<file path="config.mk">
export PLATFORM = ihp-sg13g2
export DESIGN_NAME = apb_pair
export DESIGN_NICKNAME = d
export VERILOG_FILES = /design/src/rtl/apb_pair.sv
export SDC_FILE = /design/constraint.sdc
export NUM_CORES = 1
export LEC_CHECK = 0
export BUFFER_PORTS_ARGS = -buffer_cell sg13g2_buf_2
export CORE_UTILIZATION = 52
export DETAILED_ROUTE_END_ITERATION = 16
export HOLD_SLACK_MARGIN = 0.03
export PLACE_DENSITY = 0.74
export REMOVE_ABC_BUFFERS = 1
export SYNTH_ARGS = -nofsm -noshare
export SYNTH_HDL_FRONTEND = slang
export SYNTH_SLANG_ARGS = --single-unit
</file>
<file path="constraint.sdc">
create_clock -name PCLK -period 1.3 [get_ports PCLK]
set_input_delay 0.13 -clock PCLK [delete_from_list [all_inputs] [get_ports PCLK]]
set_output_delay 0.13 -clock PCLK [all_outputs]
set_load 0.01 [all_outputs]
</file>
<file path="src/rtl/apb_pair.sv">
// APB link: a master front-end that sequences SETUP/ACCESS phases and a
// zero-wait-state 16-word slave register file sharing PSEL and PWRITE.
`timescale 1ns / 1ps

module apb_pair (
  input  logic        PCLK,
  input  logic        PRESET,
  input  logic        PSEL,
  input  logic        transfer,
  input  logic        PWRITE,
  input  logic [31:0] PADDR,
  input  logic [31:0] PDATA,
  output logic        PENABLE,
  output logic [31:0] PRWADDR,
  output logic [31:0] PRWDATA,
  output logic [31:0] PRDATA1,
  output logic        PREADY
);

  typedef enum logic [1:0] {
    StIdle   = 2'd0,
    StSetup  = 2'd1,
    StAccess = 2'd2
  } state_e;

  state_e      r_state;
  logic        r_penable;
  logic [31:0] r_addr;
  logic [31:0] r_data;
  logic [31:0] r_regs [16];

  logic        w_pready;
  logic        w_in_range;
  logic [3:0]  w_index;
  logic        w_wr_en;
  logic        w_rd_en;

  assign PENABLE = r_penable;
  assign PRWADDR = r_addr;
  assign PRWDATA = r_data;

  // Slave completes every access in the first ACCESS cycle.
  assign w_pready   = PSEL & r_penable;
  assign PREADY     = w_pready;
  assign w_in_range = (r_addr[31:6] == 26'd0);
  assign w_index    = r_addr[5:2];
  assign w_wr_en    = w_pready & PWRITE & w_in_range;
  assign w_rd_en    = w_pready & ~PWRITE & w_in_range;

  // Master FSM; PENABLE is registered alongside the state so it tracks ACCESS exactly.
  always_ff @(posedge PCLK or negedge PRESET) begin
    if (!PRESET) begin
      r_state   <= StIdle;
      r_penable <= 1'b0;
      r_addr    <= 32'd0;
      r_data    <= 32'd0;
    end else begin
      unique case (r_state)
        StIdle: begin
          if (PSEL && transfer) begin
            r_addr  <= PADDR;
            r_data  <= PDATA;
            r_state <= StSetup;
          end
        end
        StSetup: begin
          if (PSEL) begin
            r_state   <= StAccess;
            r_penable <= 1'b1;
          end else begin
            r_state <= StIdle;
          end
        end
        StAccess: begin
          if (!PSEL) begin
            r_state   <= StIdle;
            r_penable <= 1'b0;
          end else if (w_pready && transfer) begin
            r_addr    <= PADDR;
            r_data    <= PDATA;
            r_state   <= StSetup;
            r_penable <= 1'b0;
          end else if (w_pready) begin
            r_state   <= StIdle;
            r_penable <= 1'b0;
          end
        end
        default: begin
          r_state   <= StIdle;
          r_penable <= 1'b0;
        end
      endcase
    end
  end

  always_ff @(posedge PCLK or negedge PRESET) begin
    if (!PRESET) begin
      for (int i = 0; i < 16; i++) begin
        r_regs[i] <= 32'd0;
      end
    end else if (w_wr_en) begin
      r_regs[w_index] <= r_data;
    end
  end

  // Out-of-range and non-read cycles return zero.
  always_comb begin
    PRDATA1 = 32'd0;
    if (w_rd_en) begin
      PRDATA1 = r_regs[w_index];
    end
  end

endmodule

</file>
==> impl_metrics.py, run 1 <==
metrics = {
    "run_status": {
        "status": "finished, violations left",
        "failed_checks": "fanout limit, setup timing",
    },
    "sta": {
        "timing.fmax_ghz": 0.571,
        "maxSlewHeadroom": 0.893,
        "final.min_clock_period_ns": 1.75,
        "finalHoldViolCount": 0,
        "drv_fanout": 1,
        "setup_slack_ns": -0.452,
        "tightest_slew_ns": 0.269,
        "fin_worst_skew_ns": 0.00768,
        "slew_violations": 0,
        "period_share": 1.35,
        "rsz0062_at_grt": "yes",
        "setup_viol": 544,
    },
    "grt": {
        "grt_antenna_before_repair": 0,
        "grt_max_degree": 17,
        "grtUsageTotal": 0.108,
        "grt-ovfl-total": 0,
        "grt_pass1_vias": 18000,
        "grt_pass1_wl_um": 145000,
    },
    "synth": {
        "ys_seq_area_frac": 0.578,
        "syn_avg_cell_area_um2": 30.2,
        "synth.largest_area_cell": "dfrbpq_1",
        "ys.flop_type": "dfrbpq_1",
        "ys_top_cells_by_count": "dfrbpq_1 (579), mux2_1 (550), mux4_1 (128)",
        "synthTopCellsByArea": "dfrbpq_1 (58%), mux2_1 (20%), mux4_1 (9.9%), buf_16 (4.4%), buf_1 (1.4%)",
        "synth.top_cell.area_share": 0.578,
        "synthCells": 1627,
        "synth.cell_area_um2": 49100,
        "ys_ff_latch": 579,
        "synth_most_common_cell": "dfrbpq_1",
        "ys_types": 25,
        "yosysWarnings": 1,
    },
    "final_layout": {
        "nFillCells": 3713,
        "stdcell_count": 2261,
        "seqCellArea_um2": 28400,
        "layout.nets": 2324,
        "area_growth_pct": 23.6,
        "multi_input_area_um2": 17300,
        "post-route-cell-area_um2": 60700,
        "drive_gt1_frac": 0.279,
        "diodes": 0,
    },
    "route": {
        "viasPerCell": 7.23,
        "wl_per_cell_um": 43.2,
        "metal2_length_um": 51600,
        "routed_wl_um": 97700,
        "firstDrtPassIters": 4,
        "drcViolationCount": 0,
        "routed-wl-metal3_um": 44000,
        "wl_metal4_um": 2020,
        "vias": 16400,
        "ant_nets": 0,
        "drt_iter0_markers": 926,
    },
    "setup_path": {
        "critPathMaxFanout": 8,
        "required_ns": 1.17,
        "r2r_slack_ns": -0.39,
        "worstSetupPathType": "reg -> out",
        "cp.arrival_ns": 1.62,
        "cp-start-kind": "flop",
        "cp-end-kind": "output pin",
    },
    "floorplanning": {
        "core_um2": 92800,
        "tap_cells": 0,
        "die_width_um": 342,
        "dieArea_um2": 117000,
        "ioPinCount": 167,
        "die_h_um": 342,
        "num_rows": 80,
        "initial_core_util": 0.529,
    },
    "power": {
        "p_per_area_nw_per_um2": 777,
        "p_leak_uw": 2.64,
        "ir_worst_vdd_v": 0.00830,
    },
    "cts": {
        "htreeDepth": 4,
        "cts.path.max_buffers": 3,
        "tritoncts": "built",
        "clkLatencyLatePin_ns": 0.33,
        "path_clk_slew_ns": 0.02,
        "cts-root-buf": "buf_16",
        "cts-buffers-inserted": 90,
        "cts_sinks": 579,
    },
    "placement": {
        "place_area_um2": 53800,
        "dp.cells": 2073,
        "dp.final_hpwl_um": 68600,
        "globalplace.congestion": 0.566,
        "portBuffers": 166,
    },
    "hold_path": {
        "holdCritPathClass": "in -> reg",
    },
    "job": {
        "cap_violations": 0,
    },
}
==> final cells by class <==
cell class / instances / area share
Inverter: 1 / 0.0000897
Multi-Input combinational cell: 849 / 0.284
Timing Repair Buffer: 734 / 0.175
Sequential cell: 579 / 0.468
Clock buffer: 98 / 0.0733
==> through the flow <==
step                      TNS (ns)  worst slack, ns  hold slack (ns)  total power (uW)  utilization
after CTS                  -119.29           -0.445            0.142             47100        0.646
final                      -168.06           -0.452            0.206             47100        0.654
after global routing       -217.32           -0.561            0.167             48200        0.654
after global placement      -86.51           -0.232            0.262             30700        0.580
after detailed placement    -99.55           -0.394            0.282             30800        0.581
after floorplan           -2514.61            -5.29            0.217             29300            -
==> path summary, 6_finish.rpt <==
| kind | startpoint | endpoint | cells past startpoint |
|---|---|---|---|
| min | transfer | PRWADDR[18]$_DFFE_PN0P_ | 5 |
| max reg2reg | PRWADDR[25]$_DFFE_PN0P_ | r_regs[377]$_DFFE_PN0P_ | 10 |
| min reg2reg | r_state[1]$_DFFE_PN0P_ | PENABLE$_DFFE_PN0P_ | 1 |
| max in group asynchronous | PRESET | r_regs[327]$_DFFE_PN0P_ | 5 |
| max | PRWADDR[25]$_DFFE_PN0P_ | PRDATA1[22] | 8 |
| min in group asynchronous | PRESET | r_regs[61]$_DFFE_PN0P_ | 2 |
==> metal layers <==
layer	vias up	track usage	share of wire
Metal5	-	0	0.00011
Metal4	2	0.00187	0.021
Metal3	297	0.176	0.45
Metal2	8099	0.261	0.53
Metal1	7952	-	-
==> flip-flops by register name, summed over array words and instances, names as in the netlist <==
| register | count |
|---|---|
| PRWDATA | 32 |
| PENABLE | 1 |
| r_state | 2 |
| PRWADDR | 32 |
| r_regs | 512 |
==> report_power, final <==
part / switching [uW] / total [uW] / internal [uW]
registers: 370 / 25000 / 24700
clock network: 5350 / 16300 / 10900
logic: 2420 / 5820 / 3400
total: 8140 / 47100 / 39000
==> critical path, cell delays in order (launching register included) <==
cell and delay [ns]:
dfrbpq_2 0.19, nor4_2 0.16, buf_2 0.13, nand4_1 0.14, or3_1 0.23, buf_8 0.14
buf_1 0.09, a21oi_2 0.10, buf_2 0.12
==> cell usage in the layout, fill, tap and decap left out, types with 21 or more instances in the layout <==
master,instances
buf_4,27
dfrbpq_1,574
nor4_2,21
a21oi_2,30
buf_1,220
mux4_1,128
buf_8,133
dlygate4sd3_1,65
a22oi_1,64
buf_16,147
mux2_1,550
mux2_2,27
buf_2,240
==> logic make-up after synthesis <==
group | Yosys count | share of synthesized area
and+or+nand+nor | 47 | 0.0139
muxes | 705 | 0.314
AOI/OAI and AO/OA | 97 | 0.0202
DFF | 579 | 0.578
buffers and inverters | 199 | 0.0745
==> timing repair <==
| item | 4_1_cts | 5_1_grt |
|---|---|---|
| pin swaps | 8 | 7 |
| endpoints found under the hold margin | 66 | 0 |
| setup buffers | 14 | 14 |
| hold buffers | 65 | 0 |
| resized for setup | 75 | 50 |
| setup endpoints to repair | 545 | 562 |
No activity file was read; power rests on OpenSTA's default activity.
==> run 2: changes to the inputs <==
--- a/config.mk
+++ b/config.mk
@@ -6,10 +6,11 @@
 export NUM_CORES = 1
 export LEC_CHECK = 0
 export BUFFER_PORTS_ARGS = -buffer_cell sg13g2_buf_2
+export CORE_ASPECT_RATIO = 0.5
 export CORE_UTILIZATION = 52
 export DETAILED_ROUTE_END_ITERATION = 16
 export HOLD_SLACK_MARGIN = 0.03
-export PLACE_DENSITY = 0.74
+export PLACE_DENSITY = 0.75
 export REMOVE_ABC_BUFFERS = 1
 export SYNTH_ARGS = -nofsm -noshare
 export SYNTH_HDL_FRONTEND = slang
==> run 2 against run 1 <==
Against the previous run:
- highest routed layer is now Metal4
- largest cell class unchanged
- via count fell by 0.99%
- utilization fell by 0.077 points
- sequential share of layout area fell by 0.32 points
- global-route usage fell by 0.83 points
- power fell by 0.14%
- worst hold slack got worse by 0.14 ns
- non-clock buffer count rose by 16
- worst setup slack got worse by 0.020 ns
- sequential power barely moved
- wire length fell by 1.6%
- the flow still finishes with violations (fanout limit, setup timing)
- maximum frequency fell by 1.1%
==> impl_metrics.py, run 2 (same netlist as run 1, synthesis figures left out) <==
metrics = {
    "final_layout": {
        "mostFrequentLayoutCells": "dfrbpq_1 (576), mux2_1 (550), buf_2 (246)",
        "finish.utilization": 0.653,
        "drive_gt1_frac": 0.278,
        "stdcell_count": 2277,
        "diodes": 0,
        "layout.nets": 2340,
        "final_common_cell": "dfrbpq_1",
        "largest_reg_flops": 512,
        "largest-register": "r_regs",
        "area_growth_pct": 24.4,
    },
    "hold_path": {
        "holdPathStages": 2,
        "hp-start": "PADDR[4]",
        "hold_end": "PRWADDR[4]$_DFFE_PN0P_",
        "holdCritPathClass": "in -> reg",
    },
    "power": {
        "p_per_area_nw_per_um2": 771,
        "p_leak_uw": 2.71,
        "ir_worst_vdd_v": 0.0156,
    },
    "setup_path": {
        "cp-end-kind": "output pin",
        "crit_chain": "nor2b_1 > buf_2 > buf_2 > a22oi_1 > a21oi_1 > buf_2",
        "worstSetupPathType": "reg -> out",
        "slowest_stage": "buf_2",
        "critPathBufInv": 3,
        "reg2reg_from": "PRWADDR[11]$_DFFE_PN0P_",
        "timing.rr.end": "r_regs[419]$_DFFE_PN0P_",
        "required_ns": 1.17,
        "cp-start-kind": "flop",
        "cp.arrival_ns": 1.64,
        "r2r_slack_ns": -0.46,
        "crit_family": "buffers and inverters",
        "path_common_cell": "buf_2",
        "rr_worst_depth": 11,
        "critPathMaxFanout": 8,
        "cpPeakStageDelay_ns": 0.26,
    },
    "cts": {
        "clkLatencyLatePin_ns": 0.33,
        "tritoncts": "built",
        "cts_sinks": 579,
        "path_clk_slew_ns": 0.02,
        "cts-root-buf": "buf_16",
        "cts.path.max_buffers": 3,
        "cts-buffers-inserted": 90,
        "htreeDepth": 4,
    },
    "route": {
        "ant_nets": 0,
        "drt_iter0_markers": 970,
        "routed_wl_um": 96100,
        "viasPerCell": 7.11,
        "vias": 16200,
        "drcViolationCount": 0,
        "wl_per_cell_um": 42.2,
        "firstDrtPassIters": 5,
    },
    "job": {
        "cap_violations": 0,
    },
    "floorplanning": {
        "die_width_um": 470,
        "initial_core_util": 0.525,
        "dieArea_um2": 118000,
        "die_h_um": 252,
        "ioPinCount": 167,
        "num_rows": 57,
        "tap_cells": 0,
        "core_um2": 93500,
    },
    "sta": {
        "rsz0062_at_grt": "yes",
        "drv_fanout": 1,
        "timing.fmax_ghz": 0.564,
        "period_share": 1.36,
        "final.min_clock_period_ns": 1.77,
        "setup_viol": 544,
        "maxSlewHeadroom": 0.898,
        "finalHoldViolCount": 0,
        "slew_violations": 0,
        "fin_worst_skew_ns": 0.0256,
        "tightest_slew_ns": 0.256,
        "setup_slack_ns": -0.473,
    },
    "run_status": {
        "status": "finished, violations left",
        "failed_checks": "fanout limit, setup timing",
    },
    "placement": {
        "dp.cells": 2072,
        "dp.final_hpwl_um": 65800,
        "portBuffers": 166,
        "globalplace.congestion": 0.512,
    },
    "grt": {
        "grt_pass1_vias": 17700,
        "grt_pass1_wl_um": 140000,
        "grtUsageTotal": 0.0994,
        "grt_antenna_before_repair": 0,
        "grt-ovfl-total": 0,
        "grt_max_degree": 17,
    },
}
[run 2: cell count changes in the layout (fill, tap and decap cells not counted), sizes merged]
cell	change
dlygate4sd3	-2
buf	+18
[run 2: power by group]
part / switching (uW) / internal [uW]
sequential: 374 / 24700
combinational: 2420 / 3220
clock: 5460 / 10900
[run 2: final cells by class]
class	instances	area, um^2
fillers	3623	32400
repair buffers	750	11000
clock buffers	98	4450
multi-input cells	849	17200
flip-flops and latches	579	28400
inverters	1	5.44
[run 2: worst max path at each step]
| stage | start | endpoint | slack, ns | depth (start not counted) |
|---|---|---|---|---|
| floorplan | PRWADDR[3]$_DFFE_PN0P_ | r_regs[384]$_DFFE_PN0P_ | -5.29 | 3 |
| global placement | PRWADDR[12]$_DFFE_PN0P_ | r_regs[55]$_DFFE_PN0P_ | -0.39 | 8 |
| detailed placement | PRWADDR[12]$_DFFE_PN0P_ | r_regs[48]$_DFFE_PN0P_ | -0.42 | 8 |
| CTS | PRWADDR[19]$_DFFE_PN0P_ | PRDATA1[19] | -0.55 | 8 |
| global route | PRWADDR[11]$_DFFE_PN0P_ | PRDATA1[19] | -0.60 | 8 |
| finish | PRWADDR[4]$_DFFE_PN0P_ | PRDATA1[3] | -0.47 | 6 |
[run 2: per-layer routing]
layer	part of all wire	routed length, um	vias up	GRT usage
Metal4	0.016	1560	0	0.000917
Metal1	-	-	7975	-
Metal3	0.45	43500	258	0.169
Metal2	0.53	51100	7955	0.234
Metal5	0	0	-	0
[run 2: per-stage QoR]
stage | hold WS, ns | power (uW) | setup WS (ns) | setup TNS, ns | area, um^2
floorplan | 0.217 | 29300 | -5.29 | -2514.61 | 45400
global placement | 0.255 | 30600 | -0.393 | -155.98 | 53300
detailed placement | 0.274 | 30600 | -0.417 | -162.78 | 53300
CTS | 0.0330 | 46900 | -0.554 | -182.79 | 59700
global route | 0.0569 | 48000 | -0.604 | -232.91 | 61100
finish | 0.0674 | 47100 | -0.473 | -197.47 | 61100
[run 2: repair_timing]
item,4_1_cts,5_1_grt
hold endpoints to repair,63,0
resized for setup,97,98
setup buffers,21,32
hold buffers,63,0
setup endpoints to repair,544,569
pin swaps,11,16
==> run 3: changes to the inputs <==
--- a/config.mk
+++ b/config.mk
@@ -5,6 +5,7 @@
 export SDC_FILE = /design/constraint.sdc
 export NUM_CORES = 1
 export LEC_CHECK = 0
+export ABC_AREA = 1
 export BUFFER_PORTS_ARGS = -buffer_cell sg13g2_buf_2
 export CORE_ASPECT_RATIO = 0.5
 export CORE_UTILIZATION = 52
==> run 3 against run 2 <==
Against the previous run:
- the flow still finishes with violations (fanout limit, setup timing)
- clock-buffer cell count did not move
- synthesized area rose by 13%
- highest routed layer is now Metal5
- critical path type unchanged
- utilization rose by 2.6 points
- first-iteration DRC count rose to 2.5 times the previous value
- non-clock buffer count rose by 388
- worst hold slack improved by 0.025 ns
- sequential share of layout area fell by 6.6 points
- flip-flop and latch count did not move
- power rose by 4.6%
- global-route usage rose by 3.5 points
==> impl_metrics.py, run 3 <==
metrics = {
    "floorplanning": {
        "die_h_um": 266,
        "initial_core_util": 0.531,
        "die_width_um": 498,
        "core_um2": 105000,
        "ioPinCount": 167,
        "dieArea_um2": 132000,
        "tap_cells": 0,
        "num_rows": 60,
    },
    "synth": {
        "synth.top_cell.area_share": 0.510,
        "synth_most_common_cell": "dfrbpq_1",
        "synth.cell_area_um2": 55600,
        "yosysWarnings": 1,
        "syn_avg_cell_area_um2": 17.8,
        "ys_seq_area_frac": 0.510,
        "synth.largest_area_cell": "dfrbpq_1",
        "synthCells": 3123,
        "ys.flop_type": "dfrbpq_1",
        "ys_ff_latch": 579,
        "ys_top_cells_by_count": "dfrbpq_1 (579), nand2_2 (544), nand4_1 (528)",
        "ys_types": 22,
        "synthTopCellsByArea": "dfrbpq_1 (51%), nand2_2 (11%), nand4_1 (10%), nand2_1 (6.4%), a22oi_1 (5.0%)",
    },
    "job": {
        "cap_violations": 0,
    },
    "grt": {
        "grt_max_degree": 17,
        "grt-ovfl-total": 0,
        "grt_pass1_vias": 28100,
        "grtUsageTotal": 0.135,
        "grt_pass1_wl_um": 213000,
        "grt_antenna_before_repair": 0,
    },
    "setup_path": {
        "critPathBufInv": 6,
        "required_ns": 1.17,
        "path_common_cell": "buf_16",
        "worstSetupPathType": "reg -> out",
        "cp-start-kind": "flop",
        "crit_chain": "nor2b_2 > buf_8 > buf_16 > buf_16 > buf_16 > buf_8 > a22oi_1 > a21oi_1 > nor2_2 > a21oi_2 > buf_2",
        "cpPeakStageDelay_ns": 0.21,
        "cp.arrival_ns": 1.58,
        "crit_family": "buffers and inverters",
        "cp-end-kind": "output pin",
        "r2r_slack_ns": -0.32,
        "slowest_stage": "dfrbpq_2",
        "critPathMaxFanout": 8,
    },
    "sta": {
        "fin_worst_skew_ns": 0.00740,
        "timing.fmax_ghz": 0.585,
        "setup_slack_ns": -0.411,
        "period_share": 1.32,
        "finalHoldViolCount": 0,
        "tightest_slew_ns": 0.327,
        "slew_violations": 0,
        "drv_fanout": 1,
        "setup_viol": 544,
        "final.min_clock_period_ns": 1.71,
        "maxSlewHeadroom": 0.870,
        "rsz0062_at_grt": "yes",
    },
    "cts": {
        "path_clk_slew_ns": 0.02,
        "cts_sinks": 579,
        "cts-buffers-inserted": 90,
        "clkLatencyLatePin_ns": 0.33,
        "cts.path.max_buffers": 3,
        "cts-root-buf": "buf_16",
        "tritoncts": "built",
        "htreeDepth": 4,
    },
    "placement": {
        "globalplace.congestion": 0.527,
        "dp.final_hpwl_um": 98700,
        "portBuffers": 166,
        "place_ws_ns": -0.436,
    },
    "route": {
        "firstDrtPassIters": 5,
        "drt_iter0_markers": 2442,
        "vias": 28600,
        "wl_per_cell_um": 36.1,
        "routed_wl_um": 143000,
        "ant_nets": 0,
        "viasPerCell": 7.20,
        "drcViolationCount": 0,
    },
    "power": {
        "ir_worst_vdd_v": 0.0140,
        "power_uw": 49200,
        "p_per_area_nw_per_um2": 691,
        "p_leak_uw": 2.88,
    },
    "final_layout": {
        "largest-register": "r_regs",
        "area_growth_pct": 28.0,
        "nFillCells": 4289,
        "diodes": 0,
        "final_common_cell": "dfrbpq_1",
        "largest_reg_flops": 512,
        "drive_gt1_frac": 0.366,
        "mostFrequentLayoutCells": "dfrbpq_1 (577), nand2_2 (545), nand4_1 (528)",
        "layout.nets": 4031,
    },
    "run_status": {
        "status": "finished, violations left",
        "failed_checks": "fanout limit, setup timing",
    },
    "hold_path": {
        "holdCritPathClass": "in -> reg",
    },
}
-- run 3: cell types whose count changed after synthesis, sizes merged, moves of 128 or more --
cell   delta
a21oi   +130
mux4    -128
a22oi   +192
nand4   +523
buf     +193
mux2    -514
nand2  +1034
-- run 3: tightest hold or removal path: stages --
cell,delay [ns]
buf_2,0.07
nor2b_1,0.08
nand3_1,0.04
o21ai_1,0.05
-- run 3: final timing paths --
path                                                 to                    start  depth (start not counted)
worst max-delay path                        PRDATA1[24]   PRWADDR[3]$_DFFE_PN0P_                         11
worst min-delay path             r_state[1]$_DFFE_PN0P_                     PSEL                          4
worst max register to register  r_regs[334]$_DFFE_PN0P_  PRWADDR[24]$_DFFE_PN0P_                         15
worst min register to register      PENABLE$_DFFE_PN0P_   r_state[1]$_DFFE_PN0P_                          1
max in group asynchronous       r_regs[507]$_DFFE_PN0P_                   PRESET                          4
min in group asynchronous       r_regs[484]$_DFFE_PN0P_                   PRESET                          3
-- run 3: routing by layer --
layer / track usage / vias up / routed length (um)
Metal4: 0.00724 / 34 / 10300
Metal5: 0.000863 / - / 308
Metal1: - / 13200 / -
Metal2: 0.321 / 13700 / 67400
Metal3: 0.221 / 1640 / 65200
-- run 3: final cells by class --
class,count,area (um^2),area share
clock buffer,98,4450,0.0624
inverter,12,76.2,0.00107
multi-input combinational,2141,21900,0.308
sequential,579,28400,0.398
timing repair buffer,1138,16400,0.231
-- run 3: repair_timing --
action	in CTS	in global routing
endpoints found under the hold margin	66	0
endpoints found under the setup margin	544	544
resized for setup	199	113
setup buffers	49	14
pin swaps	37	51
hold buffers	65	0
-- run 3: cell families (layout without fill, tap and decap cells) --
kind of cell / after synthesis / after routing / share of synthesized area
AND/OR/NAND/NOR: 1658 / 1658 / 0.288
multiplexers: 63 / 63 / 0.0206
buffers and inverters: 403 / 1248 / 0.105
flip-flops: 579 / 579 / 0.510
AO/OA/AOI/OAI: 420 / 420 / 0.0767
-- run 3: where the power goes --
part	switching [uW]	total, uW	internal (uW)
Clock	5660	16600	10900
Combinational	4220	7680	3460
Sequential	351	25000	24600
Total	10200	49200	39000
-- run 3: stage by stage --
stage               instances  setup TNS [ns]  instance area (um^2)  utilization  hold WS (ns)
finish                   3968         -114.15                 71200        0.679        0.0926
global route             3968         -178.09                 71200        0.679        0.0545
CTS                      3960         -171.18                 70400        0.672        0.0310
detailed placement       3755          -97.13                 62800        0.599         0.280
global placement         3746          -61.58                 62800        0.599         0.266
floorplan                2732        -3916.27                 49900            -         0.227
